`config.mk`:
```
export PLATFORM = asap7
export DESIGN_NAME = win_check_sequencer
export DESIGN_NICKNAME = d
export VERILOG_FILES = /design/src/rtl/connect4_pkg.sv /design/src/rtl/dir_valid_lut.sv /design/src/rtl/win_check_sequencer.sv
export SDC_FILE = /design/constraint.sdc
export NUM_CORES = 1
export LEC_CHECK = 0
export BUFFER_PORTS_ARGS = -buffer_cell BUFx2_ASAP7_75t_R
export CAP_MARGIN = 20
export CORE_UTILIZATION = 55
export CORNER = BC
export CTS_BUF_LIST = BUFx2_ASAP7_75t_R BUFx4_ASAP7_75t_R BUFx8_ASAP7_75t_R
export DETAILED_ROUTE_END_ITERATION = 6
export PLACE_DENSITY = 0.77
export SETUP_SLACK_MARGIN = 30.0
export SYNTH_ARGS = -nofsm -noshare
export SYNTH_HDL_FRONTEND = slang
export SYNTH_HIERARCHICAL = 1
export SYNTH_MINIMUM_KEEP_SIZE = 0
export SYNTH_SLANG_ARGS = --single-unit
export TNS_END_PERCENT = 30
```
`constraint.sdc`:
```
# times in ps, capacitances in fF
create_clock -name clk -period 610 [get_ports clk]
set_input_delay 183 -clock clk [delete_from_list [all_inputs] [get_ports clk]]
set_output_delay 183 -clock clk [all_outputs]
set_load 0.5 [all_outputs]
```
`src/rtl/connect4_pkg.sv`:
```
`default_nettype none
// ============================================================================
// connect4_pkg
// Shared board dimensions, direction codes and win-check sequencer states.
// Revision: 1.0 - initial release
// ============================================================================
package connect4_pkg;

  localparam int BOARD_ROWS = 6;
  localparam int BOARD_COLS = 7;

  localparam logic [3:0] DIR_NONE  = 4'd0;
  localparam logic [3:0] DIR_DOWN  = 4'd1;
  localparam logic [3:0] DIR_ROW_1 = 4'd2;
  localparam logic [3:0] DIR_ROW_2 = 4'd3;
  localparam logic [3:0] DIR_ROW_3 = 4'd4;
  localparam logic [3:0] DIR_ROW_4 = 4'd5;
  localparam logic [3:0] DIR_DRU_1 = 4'd6;
  localparam logic [3:0] DIR_DRU_2 = 4'd7;
  localparam logic [3:0] DIR_DRU_3 = 4'd8;
  localparam logic [3:0] DIR_DRU_4 = 4'd9;
  localparam logic [3:0] DIR_DLD_1 = 4'd10;
  localparam logic [3:0] DIR_DLD_2 = 4'd11;
  localparam logic [3:0] DIR_DLD_3 = 4'd12;
  localparam logic [3:0] DIR_DLD_4 = 4'd13;
  localparam logic [3:0] DIR_LAST  = DIR_DLD_4;

  typedef enum logic [2:0] {
    S_IDLE   = 3'd0,
    S_SELECT = 3'd1,
    S_LAUNCH = 3'd2,
    S_WAIT   = 3'd3,
    S_DONE   = 3'd4
  } seq_state_t;

endpackage
`default_nettype wire

```
`src/rtl/dir_valid_lut.sv`:
```
`default_nettype none
// ============================================================================
// dir_valid_lut
// Combinational check that the 4-cell line for a direction fits on the board.
// Revision: 1.0 - initial release
// ============================================================================
module dir_valid_lut
  import connect4_pkg::*;
#(
  parameter int NUM_ROWS = BOARD_ROWS,
  parameter int NUM_COLS = BOARD_COLS
) (
  input  logic [2:0] i_row,
  input  logic [2:0] i_col,
  input  logic [3:0] i_dir,
  output logic       o_valid
);

  localparam logic signed [5:0] c_row_max = 6'(NUM_ROWS - 1);
  localparam logic signed [5:0] c_col_max = 6'(NUM_COLS - 1);

  logic signed [5:0] w_dr;
  logic signed [5:0] w_dc;
  logic signed [5:0] w_k;
  logic              w_known;
  logic signed [5:0] w_row_s;
  logic signed [5:0] w_col_s;
  logic signed [5:0] w_r_lo;
  logic signed [5:0] w_r_hi;
  logic signed [5:0] w_c_lo;
  logic signed [5:0] w_c_hi;

  function automatic logic in_range(input logic signed [5:0] v,
                                    input logic signed [5:0] vmax);
    return (v >= 6'sd0) && (v <= vmax);
  endfunction

  // Each direction is a step (dr,dc) plus the index k of the dropped piece
  // within the line; the line spans offsets -k .. 3-k along that step.
  always_comb begin
    w_dr    = 6'sd0;
    w_dc    = 6'sd0;
    w_k     = 6'sd0;
    w_known = 1'b1;
    case (i_dir)
      DIR_DOWN:  begin w_dr = -6'sd1;                             end
      DIR_ROW_1: begin w_dc =  6'sd1; w_k = 6'sd3;                end
      DIR_ROW_2: begin w_dc =  6'sd1; w_k = 6'sd2;                end
      DIR_ROW_3: begin w_dc =  6'sd1; w_k = 6'sd1;                end
      DIR_ROW_4: begin w_dc =  6'sd1;                             end
      DIR_DRU_1: begin w_dr =  6'sd1; w_dc = 6'sd1; w_k = 6'sd3;  end
      DIR_DRU_2: begin w_dr =  6'sd1; w_dc = 6'sd1; w_k = 6'sd2;  end
      DIR_DRU_3: begin w_dr =  6'sd1; w_dc = 6'sd1; w_k = 6'sd1;  end
      DIR_DRU_4: begin w_dr =  6'sd1; w_dc = 6'sd1;               end
      DIR_DLD_1: begin w_dr = -6'sd1; w_dc = 6'sd1; w_k = 6'sd3;  end
      DIR_DLD_2: begin w_dr = -6'sd1; w_dc = 6'sd1; w_k = 6'sd2;  end
      DIR_DLD_3: begin w_dr = -6'sd1; w_dc = 6'sd1; w_k = 6'sd1;  end
      DIR_DLD_4: begin w_dr = -6'sd1; w_dc = 6'sd1;               end
      default:   begin w_known = 1'b0;                            end
    endcase
  end

  assign w_row_s = signed'({3'b000, i_row});
  assign w_col_s = signed'({3'b000, i_col});
  assign w_r_lo  = w_row_s - (w_k * w_dr);
  assign w_r_hi  = w_row_s + ((6'sd3 - w_k) * w_dr);
  assign w_c_lo  = w_col_s - (w_k * w_dc);
  assign w_c_hi  = w_col_s + ((6'sd3 - w_k) * w_dc);

  assign o_valid = w_known
                && in_range(w_r_lo, c_row_max) && in_range(w_r_hi, c_row_max)
                && in_range(w_c_lo, c_col_max) && in_range(w_c_hi, c_col_max);

endmodule
`default_nettype wire

```
`src/rtl/win_check_sequencer.sv`:
```
`default_nettype none
// ============================================================================
// win_check_sequencer
// Steps the direction checker through every fitting direction after a drop
// and owns the board read port. WIN_ALL_LINES_EN: keep checking after a win.
// Revision: 1.0 - initial release
// ============================================================================
module win_check_sequencer
  import connect4_pkg::*;
#(
  parameter int NUM_ROWS = BOARD_ROWS,
  parameter int NUM_COLS = BOARD_COLS
) (
  input  logic       clk,
  input  logic       rst_n,
  input  logic       start,
  input  logic [2:0] row,
  input  logic [2:0] col,
  output logic       busy,
  output logic       done,
  output logic [1:0] winner,
  output logic [3:0] win_dir,
  output logic       chk_start,
  output logic [2:0] chk_row,
  output logic [2:0] chk_col,
  output logic [3:0] chk_direction,
  input  logic       chk_finished,
  input  logic [1:0] chk_winner,
  input  logic [2:0] chk_read_row,
  input  logic [2:0] chk_read_col,
  input  logic [2:0] ext_read_row,
  input  logic [2:0] ext_read_col,
  output logic [2:0] mem_read_row,
  output logic [2:0] mem_read_col
);

  seq_state_t r_state;
  logic [3:0] r_dir;
  logic [2:0] r_row;
  logic [2:0] r_col;
  logic       r_busy;
  logic       r_done;
  logic [1:0] r_winner;
  logic [3:0] r_win_dir;
  logic       r_chk_start;
  logic [3:0] r_chk_dir;
  logic       w_valid;
  logic       w_first_win;

  dir_valid_lut #(
    .NUM_ROWS (NUM_ROWS),
    .NUM_COLS (NUM_COLS)
  ) u_dir_valid_lut (
    .i_row   (r_row),
    .i_col   (r_col),
    .i_dir   (r_dir),
    .o_valid (w_valid)
  );

  assign w_first_win = (chk_winner != 2'b00) && (r_winner == 2'b00);

  always_ff @(posedge clk or negedge rst_n) begin
    if (!rst_n) begin
      r_state     <= S_IDLE;
      r_dir       <= DIR_NONE;
      r_row       <= '0;
      r_col       <= '0;
      r_busy      <= 1'b0;
      r_done      <= 1'b0;
      r_winner    <= 2'b00;
      r_win_dir   <= DIR_NONE;
      r_chk_start <= 1'b0;
      r_chk_dir   <= DIR_NONE;
    end else begin
      case (r_state)
        S_IDLE: begin
          if (start) begin
            r_row     <= row;
            r_col     <= col;
            r_dir     <= DIR_DOWN;
            r_winner  <= 2'b00;
            r_win_dir <= DIR_NONE;
            r_busy    <= 1'b1;
            r_state   <= S_SELECT;
          end
        end
        S_SELECT: begin
          if (r_dir > DIR_LAST) begin
            r_busy  <= 1'b0;
            r_done  <= 1'b1;
            r_state <= S_DONE;
          end else if (w_valid) begin
            r_chk_dir   <= r_dir;
            r_chk_start <= 1'b1;
            r_state     <= S_LAUNCH;
          end else begin
            r_dir <= r_dir + 4'd1;
          end
        end
        S_LAUNCH: begin
          r_chk_start <= 1'b0;
          r_state     <= S_WAIT;
        end
        S_WAIT: begin
          if (chk_finished) begin
            if (w_first_win) begin
              r_winner  <= chk_winner;
              r_win_dir <= r_dir;
            end
`ifdef WIN_ALL_LINES_EN
            r_dir   <= r_dir + 4'd1;
            r_state <= S_SELECT;
`else
            if (chk_winner != 2'b00) begin
              r_busy  <= 1'b0;
              r_done  <= 1'b1;
              r_state <= S_DONE;
            end else begin
              r_dir   <= r_dir + 4'd1;
              r_state <= S_SELECT;
            end
`endif
          end
        end
        S_DONE: begin
          r_done  <= 1'b0;
          r_state <= S_IDLE;
        end
        default: r_state <= S_IDLE;
      endcase
    end
  end

  assign busy          = r_busy;
  assign done          = r_done;
  assign winner        = r_winner;
  assign win_dir       = r_win_dir;
  assign chk_start     = r_chk_start;
  assign chk_row       = r_row;
  assign chk_col       = r_col;
  assign chk_direction = r_chk_dir;

  // The checker owns the read port for the whole sequence.
  assign mem_read_row = r_busy ? chk_read_row : ext_read_row;
  assign mem_read_col = r_busy ? chk_read_col : ext_read_col;

endmodule
`default_nettype wire
```
==> impl_metrics.ini, run 1 <==
[run_status]
status = completed

[final_layout]
fill_cells = 311
multi_input_area_um2 = 16.8
nNetsFinal = 330
areaGrowthSynthToFinish_pct = 16.7
antennaDiodeCount = 0
seqCellArea_um2 = 9.86
drive_gt1_share_pct = 35.9

[worst_hold_path]
hold_path_startpoint = chk_direction[1]
hold_depth = 1
hold_class = flop to flop

[synth]
netlist_area_um2 = 29.8
ys_seq_elements = 26
yosysUniqueCellTypes = 43
synth-warning-count = 33
synth-main-ff-cell = DFFASRHQNx1
async_reset_ff_share_pct = 100
netlist_instances = 239
syn_avg_cell_area_um2 = 0.125
ys_seq_area_share_pct = 33.1

[power]
p_leak_uw = 0.0178
ir_worst_vdd_uv = 3060
combPwrFrac_pct = 69.3
power_frac_seq_pct = 25.7
switchingPower_uw = 256
p_per_area_mw_per_mm2 = 16500
p_int_uw = 318
swShare_pct = 44.6
clock_power_share_pct = 4.9

[clocking]
cts_resized = 0
worstSkewPairLatency_ps = 38
root_buffer = BUFx2
clk_pin_slew_ps = 35
numCtsBuffers = 3
clock_path_buffers = 2
ctsHoldBuffers = 0
cts_setup_buffers = 0
htree_num_levels = 1
cts_tree = built
cts_sinks = 26

[setup_path]
crit_top_cell = INVx1
slowest_delay_ps = 63
ff2ff_setup_slack_ps = 150
path_depth = 15
end_kind = flop
ff2ff_path_depth = 15
cp-startpoint = r_dir[1]
critPathRequiredTime_ps = 638
cp_cell_sequence = INVx1 > INVx1 > AND3x2 > AO21x1 > FAx1 > AND3x1 > AO21x1 > AO32x1 > OR4x1 > AOI211x1 > INVx1 > NAND2x1 > AO33x2 > NOR2x1 > OAI21x1
worstPathMaxFanout = 14
crit_family = simple AND/OR/NAND/NOR gates
worstSetupPathType = flop to flop
crit_buf_inv = 3
crit_arrival_ps = 488
startpoint_type = flop
r2r_start = r_dir[1]
critPathSlowestCell = DFFASRHQNx1

[route]
wirelength_um = 557
drc = 0
dr.first_iter.drc_count = 35
dr_wl_m4_um = 54
wl_m2_um = 209
antenna_left = 0
dr_wl_m3_um = 269
num_vias = 2372
drt_first_pass_iters = 4
avgViaCountPerCell = 6.66
avgRoutedWirePerCell_um = 1.56

[floorplanning]
fp.dieH_um = 9.36
rows = 26
dieWidth_um = 9.36
start_util_pct = 58.3
coreArea_um2 = 51.2
pin_count = 49
die_area_um2 = 87.6

[timing]
fmax_mhz = 2170
clock_skew_ps = 3.77
rsz0062_at_grt = false
hold_viol = 0
worstMarginPinSlew_ps = 94.9
drv_slew = 0
tns_ps = 0
fin_crit_sh_pct = 75.5
fin_crit_ps = 460
setup-violations-final = 0
max_slew_margin_pct = 70.3
setup_slack_ps = 150

[place]
hpwl_um = 437
io_buffers = 48
post-place-ws_ps = 157
gp_congestion = 0.605

[global_routing]
overflow = 0
grt_start_max_net_pins = 27
grt_pass1_wl_um = 934
grt_usage_pct = 8.03
grt_pass1_vias = 2147

[flow_run]
maxCapViolCount = 0
## synth_stat cells (2+ instances only)
cell type    number  area [µm²]
INVx1            36        1.57
AO21x1           30        2.62
DFFASRHQNx1      26        9.86
OA21x2           18        1.84
NOR2x1           15        1.31
AND2x2           13        1.14
AND3x1           13        1.14
NAND2x1          11       0.962
OR3x1             9       0.787
BUFx6f            7        1.02
OAI21x1           6       0.700
AO32x1            4       0.467
BUFx2             4       0.292
OR2x2             4       0.350
AOI21x1           3       0.350
OA211x2           3       0.350
XNOR2x2           3       0.481
AND4x1            2       0.204
AND5x1            2       0.233
AOI211x1          2       0.350
AOI22x1           2       0.292
OAI22x1           2       0.292
OR3x2             2       0.204
OR4x1             2       0.204
OR4x2             2       0.233
## cell type report
cell class / instances / share of cell area, %
timing repair buffer: 48 / 10.1
inverter: 38 / 4.99
multi-input combinational: 162 / 48.2
clock buffer: 3 / 0.629
tap: 52 / 4.36
sequential: 26 / 28.3
tie: 26 / 3.27
clock inverter: 1 / 0.210
## per-layer routing
metal / track usage (%) / part of all wire (%) / up-vias
M1: - / - / 918
M2: 18.5 / 38 / 1276
M3: 15.4 / 48 / 145
M4: 2.77 / 9.7 / 33
M5: 2.59 / 4.1 / 0
M6: 0 / 0 / 0
M7: 0 / 0 / -
## flip-flops by register name, summed over array words and instances, names as in the netlist
name / count
chk_direction: 4
r_dir: 4
win_dir: 4
chk_col: 3
chk_row: 3
r_state: 3
winner: 2
busy: 1
chk_start: 1
done: 1
## layout by cell type (no fill, tap or decap), types with 3 or more instances in the layout
cell type,instances
AND2x2,13
AND3x1,13
AO21x1,30
AO32x1,4
AOI21x1,3
BUFx2,51
DFFASRHQNx1,26
INVx1,36
NAND2x1,11
NOR2x1,15
OA211x2,3
OA21x2,18
OAI21x1,6
OR2x2,4
OR3x1,9
TIEHIx1,26
XNOR2x2,3
## cell families after synthesis
logic type                 synth area share, %
and+or+nand+nor                           25.8
adders and majority gates                0.685
other                                    0.147
xor gates and xnor gates                  2.15
buffers and inverters                     10.6
AOI/OAI and AO/OA                         27.6
DFF                                       33.1
## through the flow
stage	total power (µW)	cells	instance area [µm²]	hold slack, ps	utilization, %
3_3_place_gp	545	352	34.5	42.9	67.4
5_1_grt	597	356	34.8	44.2	68.0
6_report	574	356	34.8	42.0	68.0
3_5_place_dp	546	352	34.5	42.6	67.4
4_1_cts	574	356	34.8	42.2	68.0
2_1_floorplan	502	264	30.9	39.1	-
## final timing paths
kind | to
min in group asynchronous | r_dir[3]
setup / recovery | r_dir[1]
hold / removal | chk_direction[1]
hold reg to reg | chk_direction[1]
max in group asynchronous | win_dir[1]
setup reg to reg | r_dir[1]
## power groups by stage
stage	Sequential, µW	Combinational, µW	Clock (µW)
floorplan	132	370	0
global placement	149	395	0
detailed placement	150	396	0
CTS	148	398	28.7
global route	150	417	30.1
finish	148	398	28.3
Power figures use the tool's default switching activity.
==> run 2: changes to the inputs <==
--- a/config.mk
+++ b/config.mk
@@ -7,11 +7,11 @@
 export LEC_CHECK = 0
 export BUFFER_PORTS_ARGS = -buffer_cell BUFx2_ASAP7_75t_R
 export CAP_MARGIN = 20
-export CORE_UTILIZATION = 55
+export CORE_UTILIZATION = 52
 export CORNER = BC
 export CTS_BUF_LIST = BUFx2_ASAP7_75t_R BUFx4_ASAP7_75t_R BUFx8_ASAP7_75t_R
 export DETAILED_ROUTE_END_ITERATION = 6
-export PLACE_DENSITY = 0.77
+export PLACE_DENSITY = 0.76
 export SETUP_SLACK_MARGIN = 30.0
 export SYNTH_ARGS = -nofsm -noshare
 export SYNTH_HDL_FRONTEND = slang
==> constraint.sdc (replaced) <==
# times in ps, capacitances in fF
create_clock -name clk -period 393 [get_ports clk]
set_input_delay 117.9 -clock clk [delete_from_list [all_inputs] [get_ports clk]]
set_output_delay 117.9 -clock clk [all_outputs]
set_load 0.5 [all_outputs]
==> run 2 against run 1 <==
Clock skew up 0.65 ps. Combinational power is 83% higher. Maximum frequency grew 28%. Sequential share of layout area shrank 2.2 points. Non-clock buffer count increased by 26. Total power grew 74%. Setup slack worse by 120 ps. Critical endpoint unchanged. Hold slack better by 0.070 ps. Highest routed layer unchanged.
==> impl_metrics.ini, run 2 (synthesized netlist as in run 1, its figures left out) <==
[final_layout]
drive_gt1_share_pct = 43.6
final_common_cell = BUFx2
antennaDiodeCount = 0
areaGrowthSynthToFinish_pct = 26.4
final_cell_mix = BUFx2 (51), AO21x1 (30), INVx1 (29)
nNetsFinal = 356
instances_no_fill = 384

[timing]
fmax_mhz = 2770
setup-violations-final = 0
rsz0062_at_grt = true
hold_viol = 0
fin_crit_sh_pct = 91.8
clock_skew_ps = 4.42
worstMarginPinSlew_ps = 96.5
max_slew_margin_pct = 69.8
tns_ps = 0
drv_slew = 0
fin_crit_ps = 361
setup_slack_ps = 32.3

[route]
avgViaCountPerCell = 6.49
avgRoutedWirePerCell_um = 1.58
drc = 0
antenna_left = 0
num_vias = 2494
dr.first_iter.drc_count = 52
drt_first_pass_iters = 3
wirelength_um = 606

[place]
dp_cells = 364
io_buffers = 48
post-place-ws_ps = 14.0
gp_congestion = 0.551
hpwl_um = 459

[clocking]
cts_tree = built
cts_sinks = 26
htree_num_levels = 1
numCtsBuffers = 3
clk_pin_slew_ps = 34
root_buffer = BUFx2
worstSkewPairLatency_ps = 39
clock_path_buffers = 2

[setup_path]
cp_cell_sequence = INVx3 > INVx3 > AND2x4 > AO21x1 > AO21x1 > FAx1 > AND3x1 > AO21x1 > AO32x1 > OR4x1 > AOI211x1 > INVx1 > NAND2x1 > AO33x2 > OR4x2 > OAI21x1
slowest_delay_ps = 54
worstSetupPathType = flop to flop
critPathSlowestCell = DFFASRHQNx1
crit_arrival_ps = 389
crit_top_cell = AO21x1
startpoint_type = flop
critPathRequiredTime_ps = 421
end_kind = flop
worstPathMaxFanout = 5
ff2ff_path_depth = 16

[global_routing]
grt_pass1_wl_um = 983
grt_pass1_vias = 2290
overflow = 0
grt_start_max_net_pins = 27
grt_usage_pct = 8.23

[power]
swShare_pct = 42.7
p_leak_uw = 0.0207
power_frac_seq_pct = 22.5
p_int_uw = 574
clock_power_share_pct = 4.5
combPwrFrac_pct = 73.0
switchingPower_uw = 427
p_per_area_mw_per_mm2 = 26500
ir_worst_vdd_uv = 5680
finalPower_uw = 1000

[floorplanning]
dieWidth_um = 9.57
start_util_pct = 54.5
fp.dieH_um = 9.57
pin_count = 49
coreArea_um2 = 54.7
rows = 27
die_area_um2 = 91.6

[flow_run]
maxCapViolCount = 0

[worst_hold_path]
hold_depth = 1
hold_class = flop to flop

[run_status]
status = completed
==> run 2: changes by cell type in the layout (fill, tap and decap cells not counted), sizes merged <==
cell / before / now
BUF: 51 / 77
==> run 2: timing repair <==
item / 4_1_cts / 5_1_grt
hold buffers: 0 / 0
endpoints found under the setup margin: 9 / 8
setup buffers: 9 / 7
gates resized for setup: 5 / 2
pin swaps: 9 / 11
==> run 2: area by class of cell <==
cell class | instances | area, µm²
clock buffer | 3 | 0.219
fill | 313 | 17.0
clock inverter | 1 | 0.0729
inverter | 38 | 1.90
timing repair buffer | 74 | 5.83
multi-input combinational | 162 | 17.1
sequential | 26 | 9.86
tie | 26 | 1.14
tap | 54 | 1.57
==> run 2: worst paths after layout <==
kind,endpoint,start,slack [ps]
max in group asynchronous,chk_row[0],rst_n,286
min reg2reg,chk_direction[1],chk_direction[1],42
max reg2reg,r_dir[1],r_dir[3],32
min,chk_direction[1],chk_direction[1],42
max,r_dir[1],r_dir[3],32
min in group asynchronous,busy,rst_n,87
==> run 2: routing by layer <==
layer | wire (µm) | vias to the layer above | track usage (%)
M4 | 55 | 39 | 2.07
M6 | 0 | 0 | 0
M2 | 222 | 1337 | 18.5
M3 | 291 | 149 | 16.1
M5 | 37 | 0 | 3.60
M1 | - | 969 | -
M7 | 0 | - | 0
==> run 2: critical path: cells and delay by family, from the launching register on <==
family / cells / cell delay, ps
AOI/OAI and AO/OA: 7 / 119
and+or+nand+nor: 5 / 97
DFF: 1 / 54
buffers and inverters: 3 / 40
adders and majority gates: 1 / 39
==> run 2: metrics by stage <==
step           hold slack (ps)  utilization [%]  cell area, µm²
2_1_floorplan             39.1                -            31.2
3_3_place_gp              41.0             65.3            35.7
3_5_place_dp              40.8             65.3            35.7
4_1_cts                   41.0             67.6            37.0
5_1_grt                   42.8             68.9            37.7
6_report                  42.0             68.9            37.7
==> run 2: power by group through the flow <==
stage / clock (µW) / combinational, µW / sequential [µW]
6_report: 44.8 / 730 / 225
3_3_place_gp: 0 / 651 / 227
5_1_grt: 47.2 / 762 / 229
2_1_floorplan: 0 / 579 / 206
3_5_place_dp: 0 / 654 / 229
4_1_cts: 44.9 / 698 / 226
==> run 3: changes to the inputs <==
--- a/config.mk
+++ b/config.mk
@@ -9,8 +9,9 @@
 export CAP_MARGIN = 20
 export CORE_UTILIZATION = 52
 export CORNER = BC
-export CTS_BUF_LIST = BUFx2_ASAP7_75t_R BUFx4_ASAP7_75t_R BUFx8_ASAP7_75t_R
+export CTS_BUF_LIST = BUFx4_ASAP7_75t_R BUFx8_ASAP7_75t_R
 export DETAILED_ROUTE_END_ITERATION = 6
+export GPL_TIMING_DRIVEN = 0
 export PLACE_DENSITY = 0.76
 export SETUP_SLACK_MARGIN = 30.0
 export SYNTH_ARGS = -nofsm -noshare
==> constraint.sdc (replaced) <==
# times in ps, capacitances in fF
create_clock -name clk -period 393 [get_ports clk]
set_input_delay 117.9 -clock clk [delete_from_list [all_inputs] [get_ports clk]]
set_output_delay 117.9 -clock clk [all_outputs]
set_load 1 [all_outputs]
==> run 3 against run 2 <==
Design area is 2.7% higher. Sequential cell count unchanged. Total power up 3.3%. Die area unchanged. Global-route usage down 0.31 points. Clock power increased by 14%. Cell count grew 1.6%. Non-clock buffer count grew 6. Clock-buffer cell count unchanged. Core utilization grew 1.9 points. Highest routed layer unchanged.
==> impl_metrics.ini, run 3 (synthesized netlist as in run 1, its figures left out) <==
[route]
dr.first_iter.drc_count = 48
avgViaCountPerCell = 6.25
wl_m2_um = 209
dr_wl_m4_um = 57
drc = 0
num_vias = 2439
wirelength_um = 568
antenna_left = 0
drt_first_pass_iters = 3
avgRoutedWirePerCell_um = 1.46
dr_wl_m3_um = 268

[final_layout]
areaGrowthSynthToFinish_pct = 29.8
final_cell_mix = BUFx2 (53), AO21x1 (30), INVx1 (29)
final_common_cell = BUFx2
antennaDiodeCount = 0
instances_no_fill = 390
drive_gt1_share_pct = 44.9
nNetsFinal = 362

[timing]
setup-violations-final = 0
setup_slack_ps = 24.9
max_slew_margin_pct = 74.3
fin_crit_sh_pct = 93.7
fin_crit_ps = 368
rsz0062_at_grt = true
worstMarginPinSlew_ps = 82.3
clock_skew_ps = 2.86
hold_viol = 0
fmax_mhz = 2720
drv_slew = 0

[setup_path]
crit_buf_inv = 4
critPathRequiredTime_ps = 424
end_kind = flop
critPathSlowestCell = DFFASRHQNx1
r2r_end = r_dir[0]
slowest_delay_ps = 48
worstPathMaxFanout = 5
r2r_start = r_dir[2]
crit_arrival_ps = 399
crit_family = compound AO/OA/AOI/OAI gates
ff2ff_path_depth = 17
ff2ff_setup_slack_ps = 25
startpoint_type = flop
cp_cell_sequence = INVx2 > BUFx6f > INVx2 > AND2x4 > AO21x1 > AO21x1 > FAx1 > AND3x1 > AO21x1 > AO32x1 > OR4x1 > AOI211x1 > INVx1 > NAND2x1 > AO33x2 > OR4x1 > OA21x2
cp-startpoint = r_dir[2]
worstSetupPathType = flop to flop
crit_top_cell = AO21x1

[floorplanning]
rows = 27
dieWidth_um = 9.57
pin_count = 49
fp.dieH_um = 9.57
die_area_um2 = 91.6
coreArea_um2 = 54.7
start_util_pct = 54.5

[global_routing]
grt_pass1_wl_um = 955
grt_pass1_vias = 2251
overflow = 0
grt_start_max_net_pins = 27
grt_usage_pct = 7.92

[power]
switchingPower_uw = 435
swShare_pct = 42.1
p_int_uw = 598
combPwrFrac_pct = 75.4
clock_power_share_pct = 4.9
p_per_area_mw_per_mm2 = 26700
power_frac_seq_pct = 19.6
p_leak_uw = 0.0220
ir_worst_vdd_uv = 5490

[place]
hpwl_um = 435
post-place-ws_ps = -9.11
dp_cells = 366
gp_congestion = 0.562
io_buffers = 48

[run_status]
status = completed

[worst_hold_path]
hold_path_startpoint = chk_direction[1]
hold_class = flop to flop
hold_depth = 1
whs_endpoint = chk_direction[1]

[clocking]
numCtsBuffers = 3
htree_num_levels = 1
cts_tree = built
clk_pin_slew_ps = 21
ctsHoldBuffers = 0
clock_path_buffers = 2
cts_sinks = 26
worstSkewPairLatency_ps = 41
root_buffer = BUFx4

[flow_run]
maxCapViolCount = 0
==> run 3: cell types whose count changed in the layout (fill, tap and decap cells not counted) <==
cell	change
BUFx3	-7
BUFx6f	+7
BUFx4	+3
BUFx2	+2
NAND2x2	+1
NAND2x1	-1
INVx2	+3
BUFx4f	+1
INVx5	+1
INVx3	-4
==> run 3: cell type report <==
class | count | area (µm²)
well taps | 54 | 1.57
inverters | 38 | 1.88
multi-input cells | 162 | 17.2
tie cells | 26 | 1.14
fillers | 346 | 16.0
clock inverters | 1 | 0.0729
clock buffers | 3 | 0.306
flip-flops and latches | 26 | 9.86
repair buffers | 68 | 5.29
plain buffers | 12 | 1.43
==> run 3: metal layers <==
| metal | global-route usage [%] | up-vias | share of wire [%] |
|---|---|---|---|
| M7 | 0 | - | 0 |
| M6 | 0 | 0 | 0 |
| M5 | 3.41 | 0 | 5.6 |
| M4 | 2.25 | 37 | 10 |
| M3 | 15.5 | 155 | 47 |
| M2 | 17.6 | 1266 | 37 |
| M1 | - | 981 | - |
==> run 3: worst reg2reg max path: stages (launching register included) <==
cell	delay, ps
DFFASRHQNx1	48
INVx2	11
BUFx6f	16
INVx2	10
AND2x4	16
AO21x1	15
AO21x1	18
FAx1	40
AND3x1	20
AO21x1	16
AO32x1	22
OR4x1	28
AOI211x1	15
INVx1	12
NAND2x1	9
AO33x2	30
OR4x1	17
OA21x2	16
==> run 3: worst max path at each step <==
stage / endpoint / slack [ps] / cells after the start
2_1_floorplan: r_dir[3] / 17 / 16
3_3_place_gp: chk_start / -9 / 15
3_5_place_dp: chk_start / -9 / 15
4_1_cts: r_dir[2] / 28 / 16
5_1_grt: r_dir[0] / 16 / 16
6_report: r_dir[0] / 25 / 17
==> run 3: power by group through the flow <==
stage                     clock network [µW]  registers (µW)  logic (µW)
after global placement                     0             209         686
after global routing                    54.5             206         815
final                                   51.1             203         779
after CTS                               52.0             203         758
after floorplan                            0             206         588
after detailed placement                   0             210         689
==> run 3: stage by stage <==
stage               utilization, %  cell area (µm²)  setup TNS, ps  total power [µW]  hold WS [ps]
finish                        70.7             38.7              0              1030          41.5
global route                  70.7             38.7              0              1080          43.2
CTS                           69.5             38.0              0              1010          41.3
detailed placement            66.3             36.3          -35.7               898          40.8
global placement              66.3             36.3          -33.7               895          40.6
floorplan                        -             31.2              0               794          39.1
==> run 3: repair_timing <==
item | 4_1_cts | 5_1_grt
setup buffers | 13 | 6
endpoints found under the setup margin | 9 | 8
cloned | 1 | 0
resized for setup | 3 | 4
pin swaps | 13 | 12
